## src/rtl/stream_mux_rr.sv

```systemverilog
// stream_mux_rr: N-to-1 valid/ready stream mux, fixed-select or round-robin.
// Define STREAM_MUX_LOCK_EN for in_last/out_last and packet-locked arbitration.
module stream_mux_rr #(
  parameter int N     = 4,
  parameter int WIDTH = 16,
  parameter int SELW  = 2
) (
  input  logic               clk,
  input  logic               rst_n,
  input  logic               mode,
  input  logic [SELW-1:0]    sel,
  input  logic [N*WIDTH-1:0] in_data,
  input  logic [N-1:0]       in_valid,
  output logic [N-1:0]       in_ready,
`ifdef STREAM_MUX_LOCK_EN
  input  logic [N-1:0]       in_last,
  output logic               out_last,
`endif
  output logic [WIDTH-1:0]   out_data,
  output logic               out_valid,
  input  logic               out_ready,
  output logic [SELW-1:0]    out_chan
);

  if (SELW != $clog2(N) || N < 2 || N > 16) begin : g_param_chk
    $error("stream_mux_rr: need 2<=N<=16 and SELW==clog2(N)");
  end

  logic             out_valid_q, out_valid_d;
  logic [WIDTH-1:0] out_data_q, out_data_d;
  logic [SELW-1:0]  out_chan_q, out_chan_d;
  logic [SELW-1:0]  rr_ptr_q, rr_ptr_d;

  logic             rr_hit;
  logic [SELW-1:0]  rr_idx;
  logic             grant_present;
  logic [SELW-1:0]  grant_idx;
  logic             load_ok;
  logic             xfer;
  logic             is_last;

`ifdef STREAM_MUX_LOCK_EN
  logic             lock_q, lock_d;
  logic [SELW-1:0]  lock_chan_q, lock_chan_d;
  logic             out_last_q, out_last_d;
`endif

  // Highest offset first so the lowest offset from rr_ptr wins.
  always_comb begin : rr_search
    int c;
    c      = 0;
    rr_hit = 1'b0;
    rr_idx = '0;
    for (int k = N - 1; k >= 0; k--) begin
      c = int'(rr_ptr_q) + k;
      if (c >= N) c = c - N;
      if (in_valid[c[SELW-1:0]]) begin
        rr_hit = 1'b1;
        rr_idx = c[SELW-1:0];
      end
    end
  end

  always_comb begin
    grant_present = 1'b0;
    grant_idx     = '0;
    if (!mode) begin
      grant_present = (int'(sel) < N);
      grant_idx     = sel;
    end
`ifdef STREAM_MUX_LOCK_EN
    else if (lock_q) begin
      grant_present = in_valid[lock_chan_q];
      grant_idx     = lock_chan_q;
    end
`endif
    else begin
      grant_present = rr_hit;
      grant_idx     = rr_idx;
    end
  end

  assign load_ok = !out_valid_q || out_ready;

  // Gated by rst_n so no handshake completes while reset is held.
  assign in_ready = (rst_n && grant_present && load_ok)
                  ? (N'(1) << grant_idx) : '0;

  assign xfer = |(in_ready & in_valid);

`ifdef STREAM_MUX_LOCK_EN
  assign is_last = in_last[grant_idx];
`else
  assign is_last = 1'b1;
`endif

  always_comb begin
    out_valid_d = out_valid_q;
    out_data_d  = out_data_q;
    out_chan_d  = out_chan_q;
    rr_ptr_d    = rr_ptr_q;
    if (xfer) begin
      out_valid_d = 1'b1;
      out_data_d  = in_data[int'(grant_idx)*WIDTH +: WIDTH];
      out_chan_d  = grant_idx;
    end else if (out_ready) begin
      out_valid_d = 1'b0;
    end
    if (xfer && mode && is_last) begin
      rr_ptr_d = (int'(grant_idx) == N - 1) ? '0 : grant_idx + 1'b1;
    end
  end

`ifdef STREAM_MUX_LOCK_EN
  always_comb begin
    lock_d      = lock_q;
    lock_chan_d = lock_chan_q;
    out_last_d  = out_last_q;
    if (xfer) out_last_d = is_last;
    if (!mode) begin
      lock_d = 1'b0;
    end else if (xfer) begin
      lock_d      = !is_last;
      lock_chan_d = grant_idx;
    end
  end

  always_ff @(posedge clk or negedge rst_n) begin
    if (!rst_n) begin
      lock_q      <= 1'b0;
      lock_chan_q <= '0;
      out_last_q  <= 1'b0;
    end else begin
      lock_q      <= lock_d;
      lock_chan_q <= lock_chan_d;
      out_last_q  <= out_last_d;
    end
  end

  assign out_last = out_last_q;
`endif

  always_ff @(posedge clk or negedge rst_n) begin
    if (!rst_n) begin
      out_valid_q <= 1'b0;
      out_data_q  <= '0;
      out_chan_q  <= '0;
      rr_ptr_q    <= '0;
    end else begin
      out_valid_q <= out_valid_d;
      out_data_q  <= out_data_d;
      out_chan_q  <= out_chan_d;
      rr_ptr_q    <= rr_ptr_d;
    end
  end

  assign out_valid = out_valid_q;
  assign out_data  = out_data_q;
  assign out_chan  = out_chan_q;

endmodule
```

## config.mk

```make
export PLATFORM = ihp-sg13g2
export DESIGN_NAME = stream_mux_rr
export DESIGN_NICKNAME = d
export VERILOG_FILES = /design/src/rtl/stream_mux_rr.sv
export SDC_FILE = /design/constraint.sdc
export NUM_CORES = 1
export LEC_CHECK = 0
export ABC_AREA = 1
export BUFFER_PORTS_ARGS = -buffer_cell sg13g2_buf_2
export CORE_ASPECT_RATIO = 1.5
export CORE_MARGIN = 24
export CORE_UTILIZATION = 40
export DETAILED_ROUTE_END_ITERATION = 10
export PLACE_DENSITY = 0.68
export SETUP_SLACK_MARGIN = 0.3
export SYNTH_ARGS = -nofsm -noshare
export SYNTH_HDL_FRONTEND = slang
export SYNTH_SLANG_ARGS = --single-unit
```

## constraint.sdc

```tcl
create_clock -name clk -period 1.92 [get_ports clk]
set_input_delay 0.096 -clock clk [delete_from_list [all_inputs] [get_ports clk]]
set_output_delay 0.096 -clock clk [all_outputs]
set_load 0.01 [all_outputs]
```

== Word-level counts from Yosys, hierarchy flattened ==
Index checks and enable logic that the tools add are counted.

* Memory bits (read-only): 0
* Word-level logic and storage cells: 57
* Memories kept: 0
* Bits in latches: 0
* Bits in registers: 21
* RAM bits: 0

* $add $sub $neg: 8
* Div/mod/pow operators: 0
* Bitwise gates (word level): 1
* Order comparisons: 8
* Shifts and indexed selects: 2
* Muxes and demuxes: 26
* Equality and inequality tests: 1
* Multipliers: 0
* Reductions and logical operators: 7

{| class="wikitable"
|+ Operator list
! cell !! count
|-
| 64-bit by 7-bit indexed part select with 16-bit output || 1
|-
| 2-bit 2-to-1 mux || 10
|-
| 2-bit by 3-bit < comparator with 1-bit output (second input constant) || 4
|-
| 1-bit 2-to-1 mux || 11
|-
| 3-bit >= comparator (second input constant) || 3
|-
| 1-bit binary-select mux with 2-bit select || 4
|-
| 2-bit by 1-bit subtractor with 2-bit output (second input constant) || 4
|-
| 2-bit by 2-bit adder with 3-bit output (second input constant) || 2
|-
| 4-bit bitwise AND || 1
|-
| 4-bit 2-to-1 mux || 1
|-
| 4-bit OR reduction || 1
|-
| 1-bit by 2-bit << shifter with 4-bit output (first input constant) || 1
|-
| 2-bit by 1-bit adder with 3-bit output (second input constant) || 1
|-
| 2-bit by 3-bit >= comparator with 1-bit output (second input constant) || 1
|-
| 1-bit logical AND || 3
|-
| 2-bit by 1-bit adder with 2-bit output (second input constant) || 1
|-
| 2-bit by 1-bit == test with 1-bit output (second input constant) || 1
|-
| 2-bit nonzero test || 1
|-
| 1-bit zero test || 1
|-
| 1-bit logical OR || 1
|}

== Depth between registers and ports, before layout ==
Gate-level depths: netlist (run 1).

* Depth after elaboration: 16
* Gate-level depth with buffers: 19
* Depth with buffers taken out: 17

== Least setup slack after synthesis (run 1) ==
OpenSTA, ideal clock, no wires.

* Path kind: register to register
* Start point: register rr_ptr_q[0]
* End point: register out_data_q[13], in the netlist out_data[13]
* Library setup time: 0.126 ns
* Data required time: 1.794 ns
* Clock period less this slack: 1.389 ns
* Path buffers: 2
* Arrival time: 1.263 ns
* Cell stages (with the launch flop): 16
* Path slack: 0.531 ns
* Path through: dfrbpq_1 buf_8 xor2_1 nor2_2 nor2_2 nand2_2 nand2_1 nand2_1 nand2_2 nand3_1 nor3_1 nor2_2 nand2_2 buf_4 nand2_1 o21ai_1

* Word-level cells in the longest chain between the ends: 15

{| class="wikitable"
|+ Ends and longest elaborated chain
! item !! line !! RTL
|-
| start: declaration || 32 || <nowiki>logic [SELW-1:0] rr_ptr_q, rr_ptr_d;</nowiki>
|-
| start signal: assignment || 153 || <nowiki>rr_ptr_q <= rr_ptr_d;</nowiki>
|-
| parallel branches: the longest is 15 deep, another holds 2-bit by 2-bit adder with 3-bit output || n/a ||
|-
| end signal: assignment || 151 || <nowiki>out_data_q <= out_data_d;</nowiki>
|-
| end: declaration || 30 || <nowiki>logic [WIDTH-1:0] out_data_q, out_data_d;</nowiki>
|}

Several ways; the timed one is not identified. The select of a mux whose other input is x is not followed.
A chain may end at the register's enable or synchronous reset.

== Worst setup path after layout (run 1) ==
* Start point: register rr_ptr_q[0]
* End point: output port in_ready[0]

* Word-level cells in the longest chain between the ends: 13

{| class="wikitable"
|+ Ends and longest elaborated chain
! item !! line !! RTL
|-
| 2-bit by 2-bit adder with 3-bit output || 55 || <nowiki>c = int'(rr_ptr_q) + k;</nowiki>
|-
| 3-bit >= comparator or 2-bit by 1-bit subtractor with 2-bit output (tied branches) || 56 || <nowiki>if (c >= N) c = c - N;</nowiki>
|-
| 2-bit 2-to-1 mux || 56 ||
|-
| 1-bit binary-select mux with 2-bit select || 57 || <nowiki>if (in_valid[c[SELW-1:0]]) begin</nowiki>
|-
| 1-bit 2-to-1 mux (not written as such) || 57 ||
|-
| 1-bit 2-to-1 mux (4 in a row) || 57 ||
|-
| 1-bit 2-to-1 mux || 67 || <nowiki>if (!mode) begin</nowiki>
|-
| 1-bit logical AND (2 in a row) || 86 || <nowiki>assign in_ready = (rst_n && grant_present && load_ok)</nowiki>
|-
| 4-bit 2-to-1 mux * || 87 || <nowiki>? (N'(1) << grant_idx) : '0;</nowiki>
|-
| end: declaration || 14 || <nowiki>output logic [N-1:0] in_ready,</nowiki>
|}

Mark *: on every way between the ends. The rest lies on a longest branch, timed or not. The select of a mux whose other input is x is not followed.

==> results of run 1 <==
-- through the flow --
step	std cells	power [mW]
CTS	334	2.34
floorplan	218	1.77
global placement	320	2.08
detailed placement	320	2.10
finish	344	2.49
global route	344	2.67
-- critical path, cell delays in order, from the launching register on --
cell and delay [ns]:
dfrbpq_2 0.27, xor2_1 0.19, nor2_2 0.09, nor2_2 0.07, nand2_2 0.07, nand2_2 0.04
nand2_2 0.04, nand2_2 0.05, nand3_1 0.14, buf_1 0.11, buf_2 0.09, buf_1 0.09
nor2_2 0.05, buf_2 0.09
-- cell type report --
| type | instances | area share (%) |
|---|---|---|
| clock buffers | 5 | 1.80 |
| repair buffers | 129 | 30.3 |
| clock inverters | 3 | 0.404 |
| inverters | 29 | 4.45 |
| multi-input cells | 157 | 37.4 |
| flip-flops and latches | 21 | 25.6 |
-- state kept, by name, indices dropped and copies added (netlist names) --
register,count
out_valid,1
rr_ptr_q,2
out_chan,2
out_data,16
-- power breakdown --
part | internal (mW) | switching [mW]
combinational | 0.588 | 0.732
sequential | 0.881 | 0.0933
clock | 0.101 | 0.0965
-- worst max path at each step --
stage                           start            to  slack, ns  cells past startpoint
after floorplan           rr_ptr_q[0]  out_data[13]       0.53                     15
after global placement    rr_ptr_q[0]   out_data[0]       0.14                     16
after detailed placement  rr_ptr_q[0]   out_data[0]        0.1                     16
after CTS                 rr_ptr_q[0]   out_data[3]       0.30                     15
after global routing      rr_ptr_q[0]   in_ready[0]       0.16                     13
final                     rr_ptr_q[0]   in_ready[0]       0.25                     13
-- kinds of logic after synthesis --
family	synth area share (%)
buffers and inverters	13.0
flip-flops	36.3
AND/OR/NAND/NOR	30.2
XOR/XNOR	1.02
AO/OA/AOI/OAI	19.5
-- timing repair --
item	4_1_cts	5_1_grt
hold buffers	0	0
pin swaps	3	23
gates resized for setup	10	26
endpoints found under the setup margin	20	21
setup buffers	6	10
-- metal layers --
metal / up-vias / track usage [%]
Metal4: 0 / 0.110
Metal1: 988 / -
Metal3: 42 / 10.8
Metal2: 831 / 16.0
Metal5: - / 0
-- placed cells by master (no fill, tap or decap), drive strengths merged, types with 5 or more instances in the layout --
master,n
inv,32
a22oi,32
buf,134
nor3,6
o21ai,16
nor2,20
dfrbpq,21
nand2,68
a21oi,5
nand3,6
==> out/qor.txt, run 1 <==
Critical-path maximum fanout: 8
Global placement routability congestion: 0.565
Proportion of layout cells with a drive suffix above 1: 47.4%
Final Core Density: 59.8%
Wire length per cell: 25.5 µm
Multi-input gate area: 1510 µm²
Core Rows: 26
Placed instance area: 3660 µm²
FF-to-FF Start: rr_ptr_q[0]
Fin Clk Skew: 0.00258 ns
Hold crit path type: in -> reg
Metal2 Wirelength: 4.65 mm
Setup-failing EPs final: 0
Minimum clock period: 1.67 ns
HP Start: mode
CP Launch Type: flop
Largest net degree at the start of global routing: 9
Crit path kind: reg -> out
Via-to-Cell Ratio: 5.41
Clock Sinks: 21
Area grow syn2layout: 42.3%
Hold path depth: 3
Worst-path clk slew: 0.04 ns
Max-fanout violation count: 0
1st-iter DRT viols: 103
Clock Path Buffers: 2
Initial Util: 42.1%
FF-to-FF End: out_data[13]
Total number of vias: 1,861
Total wire length: 8.78 mm
Core box area: 6750 µm²
Top cells by count, synth: nand2_1 (54), a22oi_1 (32), inv_1 (26)
Worst-Margin Slew: 0.222 ns
Post-synth net total: 292
Period Utilization, post-route: 87.2%
TritonRoute pass-1 iters: 4
Cells after Synth: 218
Hold Crit Endpoint: rr_ptr_q[1]
Most frequent cell after synthesis: nand2_1
Slack of the worst reg-to-reg path: 0.28 ns
Syn Std Cell Area: 2840 µm²
Critical Path AT: 1.58 ns
Final Hold Viols: 0
Die X: 117 µm
Antenna diodes: 0
FILL cells: 388
Global-route wire length before repair: 12.4 mm
Setup TNS: 0 ns
Number of global-route vias before repair: 1,916
Worst-Skew Late Latency: 0.18 ns
Post-placement setup slack: 0.0984 ns
# port buffers: 96
Post-synthesis sequential area ratio: 36.3%
Tap cells: 0
Top_reg_cell synth: dfrbpq_1
Max-slew violation count: 0
Number of nets in the layout: 417
Chip height: 151 µm
Reg area: 1030 µm²
Antenna Nets Post-Route: 0
Warning count from the yosys run: 1
CTS tree: built
Gr ovfl total: 0
R2R cell count: 16
DRC viols: 0
Initial antenna violation count: 0
Largest area contributor in the synthesized netlist: dfrbpq_1
Metal3 WL: 3.90 mm
CTS root buffer: buf_4
TritonCTS Buffers: 5
Die area: 17,700 µm²
Metal4 routed WL: 233 µm
PD cells: 617 nW/µm²
Detail Placement HPWL: 7.21 mm
H-tree Lvls: 2
Netlist cell types: 24
Status: complete, no violations
Post-Syn Area per Cell: 13.0 µm²
Worst Setup End Kind: primary output
Number of I/O pins: 97
Yosys reg bits: 21
MaxCap Viol Count: 0
WHS: 0.119 ns
Worst rel slew slack: 91.2%
Unrepaired setup endpoints after global routing: yes
Max rail drop VDD: 0.00929 V
Highest routed metal layer: Metal4
Setup ws final: 0.247 ns
FMAX: 0.598 GHz
Synth area leaders: dfrbpq_1 (36%), nand2_1 (14%), a22oi_1 (12%), nand2_2 (5.4%), o21ai_1 (5.1%)
Critical Path RT: 1.82 ns
Tot GR Track Use: 6.55%
Synth top area share: 36.3%
Post-route cell area: 4040 µm²
Pleak: 195 nW
(Power assumes the default switching activity.)
==> run 2: changes to the inputs <==
CORE_ASPECT_RATIO = not set   (was 1.5)
==> out/qor.txt, run 2 (synthesized netlist as in run 1, its figures left out) <==
Slowest-stage cell, CP: dfrbpq_2
Chip height: 132 µm (-13%)
CP Launch Type: flop
FF-to-FF End: out_chan[0]
HP Start: mode
Clock Sinks: 21 (unchanged)
Worst-Margin Slew: 0.226 ns (+0.00473 ns)
Commonest non-fill, non-tap cell in the layout: buf_2
Most frequent cells in the layout: buf_2 (98), nand2_1 (50), a22oi_1 (32)
Setup-failing EPs final: 0 (unchanged)
Total number of vias: 1,785 (-4.1%)
PD cells: 620 nW/µm² (+0.56%)
TritonRoute pass-1 iters: 4 (unchanged)
Sw frac: 35.9% (-1.1 points)
Critical-path maximum fanout: 8 (unchanged)
MaxCap Viol Count: 0 (unchanged)
Sequential power share: 38.5% (-0.6 points)
Proportion of layout cells with a drive suffix above 1: 46.0% (-1.3 points)
Fin Clk Skew: 0.00366 ns (+0.00108 ns)
Post-placement setup slack: 0.126 ns (+0.0277 ns)
R2R cell count: 14 (-2)
DRC viols: 0 (unchanged)
Worst-Skew Late Latency: 0.18 ns (about the same)
Core Rows: 21 (-19%)
Number of global-route vias before repair: 1,916 (unchanged)
Gr ovfl total: 0 (unchanged)
Wire length per cell: 24.8 µm (-2.7%)
Pleak: 190 nW (-2.3%)
Area grow syn2layout: 43.1%
Psw: 904 µW (-1.9%)
Tap cells: 0 (unchanged)
Worst rel slew slack: 91.0% (-0.19 points)
Power share of the clock group: 7.9% (about the same)
Multi-input gate area: 1490 µm² (-1.7%)
Status: complete, no violations
P_int: 1.61 mW (+2.9%)
Global placement routability congestion: 0.585 (+3.4%)
Setup ws final: 0.312 ns (+0.0654 ns)
Die X: 132 µm (+13%)
Initial Util: 42.6% (+0.49 points)
Crit-path max cell delay: 0.27 ns (about the same)
FMAX: 0.622 GHz (+4.1%)
Largest net degree at the start of global routing: 9 (unchanged)
Total wire length: 8.47 mm (-3.6%)
Tot GR Track Use: 6.38% (-0.18 points)
Hold_buf cts: 0 (unchanged)
Max-fanout violation count: 0 (unchanged)
TritonCTS Buffers: 5 (unchanged)
Max-slew violation count: 0 (unchanged)
Critical Path RT: 1.99 ns (+0.17 ns)
Antenna diodes: 0 (unchanged)
Global-route wire length before repair: 12.6 mm (+1.9%)
Crit path kind: reg -> reg
Number of nets in the layout: 414 (-0.72%)
Reg area: 1030 µm² (unchanged)
Worst Setup End Kind: flop
Hold path depth: 3 (unchanged)
Max rail drop VDD: 0.00437 V (-53%)
Largest register FFs: 16 (unchanged)
FF-to-FF Start: rr_ptr_q[0]
1st-iter DRT viols: 78 (-24%)
Hold crit path type: in -> reg
Worst-path clk slew: 0.04 ns (about the same)
Slack of the worst reg-to-reg path: 0.31 ns (+0.03 ns)
FILL cells: 386 (-0.52%)
Unrepaired setup endpoints after global routing: yes
CTS root buffer: buf_4
Period Utilization, post-route: 83.8% (-3.4 points)
Comb pwr share: 53.7% (+0.7 points)
Setup TNS: 0 ns (unchanged)
# port buffers: 96 (unchanged)
Clock Path Buffers: 2 (unchanged)
H-tree Lvls: 2 (unchanged)
Worst path top cell family by delay: simple AND/OR/NAND/NOR gates
Die area: 17,500 µm² (-0.95%)
CP bufs+invs: 4 (unchanged)
Antenna Nets Post-Route: 0 (unchanged)
CP dominant cell by count: nor2_2
Initial antenna violation count: 0 (unchanged)
Critical Path AT: 1.68 ns (+0.10 ns)
Final Hold Viols: 0 (unchanged)
Crit-path cells: inv_8 -> nor2_2 -> nor2_2 -> buf_1 -> nor3_1 -> nand2_1 -> nand3_1 -> buf_1 -> nor3_2 -> nor2_2 -> nand2_2 -> buf_8 -> nor2_1 -> a21oi_2
Core box area: 6670 µm² (-1.2%)
Number of I/O pins: 97 (unchanged)
CTS tree: built
Hold Crit Endpoint: rr_ptr_q[0]
Minimum clock period: 1.61 ns (-0.0654 ns)
Via-to-Cell Ratio: 5.23 (-3.2%)
Detail Placement HPWL: 7.15 mm (-0.76%)
## run 2: per-layer routing
| metal | GRT usage (%) | routed length, µm | up-vias |
|---|---|---|---|
| Metal5 | 0 | 0 | - |
| Metal4 | 0 | 170 | 0 |
| Metal3 | 9.62 | 3440 | 32 |
| Metal2 | 16.7 | 4860 | 770 |
| Metal1 | - | - | 983 |
## run 2: stage by stage
| step | hold slack, ns | cell area, µm² | instances | util [%] | total power [mW] |
|---|---|---|---|---|---|
| after CTS | 0.116 | 3810 | 330 | 57.1 | 2.36 |
| after floorplan | 0.193 | 2840 | 218 | - | 1.77 |
| after detailed placement | 0.290 | 3690 | 319 | 55.3 | 2.13 |
| final | 0.123 | 4060 | 341 | 60.9 | 2.52 |
| after global routing | 0.126 | 4060 | 341 | 60.9 | 2.71 |
| after global placement | 0.285 | 3690 | 319 | 55.3 | 2.12 |
## run 2: how the worst max path moves through the flow
| stage | end | depth (start not counted) | startpoint |
|---|---|---|---|
| after floorplan | out_data[13] | 15 | rr_ptr_q[0] |
| after global placement | out_data[7] | 15 | rr_ptr_q[0] |
| after detailed placement | out_data[1] | 14 | rr_ptr_q[0] |
| after CTS | out_data[7] | 14 | rr_ptr_q[0] |
| after global routing | rr_ptr_q[1] | 14 | rr_ptr_q[0] |
| final | out_chan[0] | 14 | rr_ptr_q[0] |
## run 2: layout make-up
class | instances | area share [%]
multi-input cells | 157 | 36.6
repair buffers | 126 | 31.3
flip-flops and latches | 21 | 25.4
inverters | 29 | 4.47
clock buffers | 5 | 1.79
clock inverters | 3 | 0.402
## run 2: tightest hold or removal path, cell delays in order
cell     delay (ns)
buf_2          0.08
nand3_1        0.05
nand2_1        0.04
## run 2: power groups by stage
stage	logic [mW]	registers [mW]	clock network [mW]
floorplan	0.800	0.973	0
global placement	1.15	0.977	0
detailed placement	1.16	0.975	0
CTS	1.18	0.973	0.206
global route	1.50	0.990	0.224
finish	1.35	0.970	0.198
## run 2: repair_timing
action	in CTS	in global routing
endpoints found under the setup margin	20	21
setup buffers	3	11
pin swaps	2	5
gates resized for setup	7	27
==> run 3: changes to the inputs <==
ABC_AREA = 0   (was 1)
CORE_ASPECT_RATIO = 2   (was not set)
PLACE_DENSITY = 0.65   (was 0.68)
clock period = 1.62 ns   (was 1.92 ns; I/O delays follow)
==> out/qor.txt, run 3 <==
Largest register FFs: 16 (unchanged)
Largest area contributor in the synthesized netlist: dfrbpq_1
Fin Clk Skew: 0.00813 ns (+0.00447 ns)
CP bufs+invs: 3 (-1)
CP Launch Type: flop
PD cells: 605 nW/µm² (-2.5%)
Post-synth net total: 313 (+7.2%)
Final Hold Viols: 0 (unchanged)
Critical Path AT: 1.27 ns (-0.41 ns)
Finished Layout Cells: 381 (+12%)
Commonest non-fill, non-tap cell in the layout: buf_2
Antenna diodes: 0 (unchanged)
Setup-failing EPs final: 0 (unchanged)
Setup TNS: 0 ns (unchanged)
Metal4 routed WL: 551 µm (+220%)
FF-to-FF End: out_data[10]
Warning count from the yosys run: 1 (unchanged)
Worst-path clk slew: 0.05 ns (about the same)
Crit path kind: reg -> out
Status: complete, no violations
Global placement routability congestion: 0.576 (-1.5%)
Simple-gate portion of the synthesized area: 34.7% (+4.5 points)
Worst path top cell family by delay: simple AND/OR/NAND/NOR gates
Synth area leaders: dfrbpq_1 (30%), mux2_1 (18%), nand3_1 (9.6%), a22oi_1 (5.8%), and2_1 (5.4%)
R2R cell count: 10 (-4)
Worst path depth: 8 (-6)
Proportion of layout cells with a drive suffix above 1: 38.3% (-7.7 points)
Sequential power share: 40.4% (+1.9 points)
CTS root buffer: buf_4
Core Rows: 33 (+57%)
Clock Path Buffers: 2 (unchanged)
Max rail drop VDD: 0.00566 V (+29%)
Most frequent cell after synthesis: nand3_1
Tap cells: 0 (unchanged)
P_int: 1.98 mW (+23%)
Crit-path max cell delay: 0.22 ns (-0.05 ns)
Chip height: 178 µm (+35%)
Hold crit path type: in -> async
Placed cells: 352 (+10%)
Worst rel slew slack: 90.6% (-0.35 points)
Number of nets in the layout: 454 (+9.7%)
H-tree Lvls: 2 (unchanged)
Comb pwr share: 51.0% (-2.7 points)
Period Utilization, post-route: 83.3%
CP Launch Point: rr_ptr_q[1]
Number of global-route vias before repair: 2,200 (+15%)
Worst-Margin Slew: 0.235 ns (+0.00874 ns)
Crit-path cells: and2_1 -> a22oi_1 -> and4_2 -> or2_1 -> buf_8 -> buf_8 -> nor2_2 -> buf_2
Syn Std Cell Area: 3390 µm² (+19%)
TritonRoute pass-1 iters: 4 (unchanged)
WHS: 0.129 ns (+0.00639 ns)
Netlist cell types: 32 (+33%)
Worst Setup End Kind: primary output
Global-route wire length before repair: 15.4 mm (+22%)
Number of I/O pins: 97 (unchanged)
Largest family of logic cells by synthesized area: simple AND/OR/NAND/NOR gates
Yosys reg bits: 21 (unchanged)
Wire length per cell: 28.6 µm (+15%)
Multi-input gate area: 2210 µm² (+48%)
CP endpoint: in_ready[0]
Max-fanout violation count: 0 (unchanged)
Die area: 20,100 µm² (+15%)
Setup ws final: 0.271 ns (-0.0411 ns)
Total wire length: 10.9 mm (+29%)
Largest net degree at the start of global routing: 9 (unchanged)
Area share of xor/xnor cells in the synthesized design: 0% (-1.0 points)
Metal2 Wirelength: 6.53 mm (+34%)
Top cells by count, synth: nand3_1 (36), mux2_1 (34), dfrbpq_1 (21)
# port buffers: 96 (unchanged)
Power share of the clock group: 8.6% (+0.7 points)
Final Core Density: 60.2% (-0.65 points)
TritonCTS Buffers: 5 (unchanged)
Unrepaired setup endpoints after global routing: yes
Post-synthesis compound-gate area fraction: 11.4% (-8.1 points)
Post-synthesis sequential area ratio: 30.4% (-5.9 points)
Total number of vias: 2,321 (+30%)
Gr ovfl total: 0 (unchanged)
FILL cells: 471 (+22%)
Slowest-stage cell, CP: dfrbpq_2
Initial Util: 41.9% (-0.67 points)
Slack of the worst reg-to-reg path: 0.28 ns (-0.03 ns)
1st-iter DRT viols: 149 (+91%)
Detail Placement HPWL: 8.69 mm (+22%)
Cells after Synth: 239 (+9.6%)
Antenna Nets Post-Route: 0 (unchanged)
Metal3 WL: 3.83 mm (+11%)
Psw: 965 µW (+6.7%)
FF-to-FF Start: rr_ptr_q[1]
Max-slew violation count: 0 (unchanged)
Area grow syn2layout: 43.8%
CTS tree: built
Clock Sinks: 21 (unchanged)
Top_reg_cell synth: dfrbpq_1
Initial antenna violation count: 0 (unchanged)
DRC viols: 0 (unchanged)
CP dominant cell by count: buf_8
Minimum clock period: 1.35 ns
Worst-Skew Late Latency: 0.19 ns (about the same)
Most frequent cells in the layout: buf_2 (109), nand3_1 (36), mux2_1 (34)
Critical Path RT: 1.54 ns (-0.45 ns)
Post-Syn Area per Cell: 14.2 µm² (+8.8%)
Tot GR Track Use: 7.17% (+0.79 points)
Mux share of post-synthesis cell area: 18.2% (+18 points)
Pleak: 228 nW (+20%)
MaxCap Viol Count: 0 (unchanged)
Critical-path maximum fanout: 8 (unchanged)
Via-to-Cell Ratio: 6.09 (+16%)
FMAX: 0.741 GHz
Hold_buf cts: 0 (unchanged)
Sw frac: 32.7% (-3.1 points)
Synth top area share: 30.4% (-5.9 points)
Reg area: 1030 µm² (unchanged)
Die X: 113 µm (-14%)
Core box area: 8080 µm² (+21%)
Post-placement setup slack: 0.185 ns (+0.0593 ns)
run 3: cell types whose count changed after synthesis, moves of 14 or more:
cell | before | now
nand2_1 | 54 | 20
mux2_1 | 0 | 34
inv_1 | 26 | 7
nand3_1 | 6 | 36
a22oi_1 | 32 | 18
and2_1 | 1 | 20
nand2_2 | 14 | 0
nand4_1 | 0 | 16
run 3: metrics by stage:
step           cell area, µm²  power (mW)
2_1_floorplan            3390        1.95
3_3_place_gp             4370        2.44
3_5_place_dp             4370        2.46
4_1_cts                  4520        2.75
5_1_grt                  4870        3.14
6_report                 4870        2.95
run 3: repair_timing:
action / CTS / global route
endpoints found under the setup margin: 21 / 23
gates resized for setup: 11 / 37
hold endpoints to repair: 0 / 0
setup buffers: 3 / 18
pin swaps: 2 / 15
run 3: layout make-up:
class	instances	share of cell area [%]
Sequential cell	21	21.2
Clock inverter	3	0.335
Timing Repair Buffer	150	30.9
Inverter	7	0.782
Multi-Input combinational cell	195	45.3
Clock buffer	5	1.49
run 3: logic make-up after synthesis:
| kind of cell | after synthesis |
|---|---|
| AOI/OAI and AO/OA | 35 |
| buffers and inverters | 23 |
| DFF | 21 |
| muxes | 34 |
| and+or+nand+nor | 126 |
run 3: per-layer routing:
layer / global-route usage [%] / share of wire, %
Metal2: 21.4 / 60
Metal3: 8.62 / 35
Metal4: 0.214 / 5.1
Metal5: 0 / 0
run 3: worst min path at each step:
| stage | slack (ns) | to | cells after the start |
|---|---|---|---|
| final | 0.13 | out_valid | 1 |
| after global routing | 0.13 | out_valid | 1 |
| after CTS | 0.12 | out_valid | 3 |
| after detailed placement | 0.31 | out_chan[0] | 2 |
| after global placement | 0.30 | out_chan[0] | 2 |
| after floorplan | 0.18 | out_chan[0] | 0 |
run 3: power groups by stage:
stage | clock network [mW] | logic (mW) | registers [mW]
after global routing | 0.282 | 1.64 | 1.22
after detailed placement | 0 | 1.26 | 1.20
after floorplan | 0 | 0.738 | 1.21
after CTS | 0.256 | 1.30 | 1.19
final | 0.252 | 1.50 | 1.19
after global placement | 0 | 1.25 | 1.19
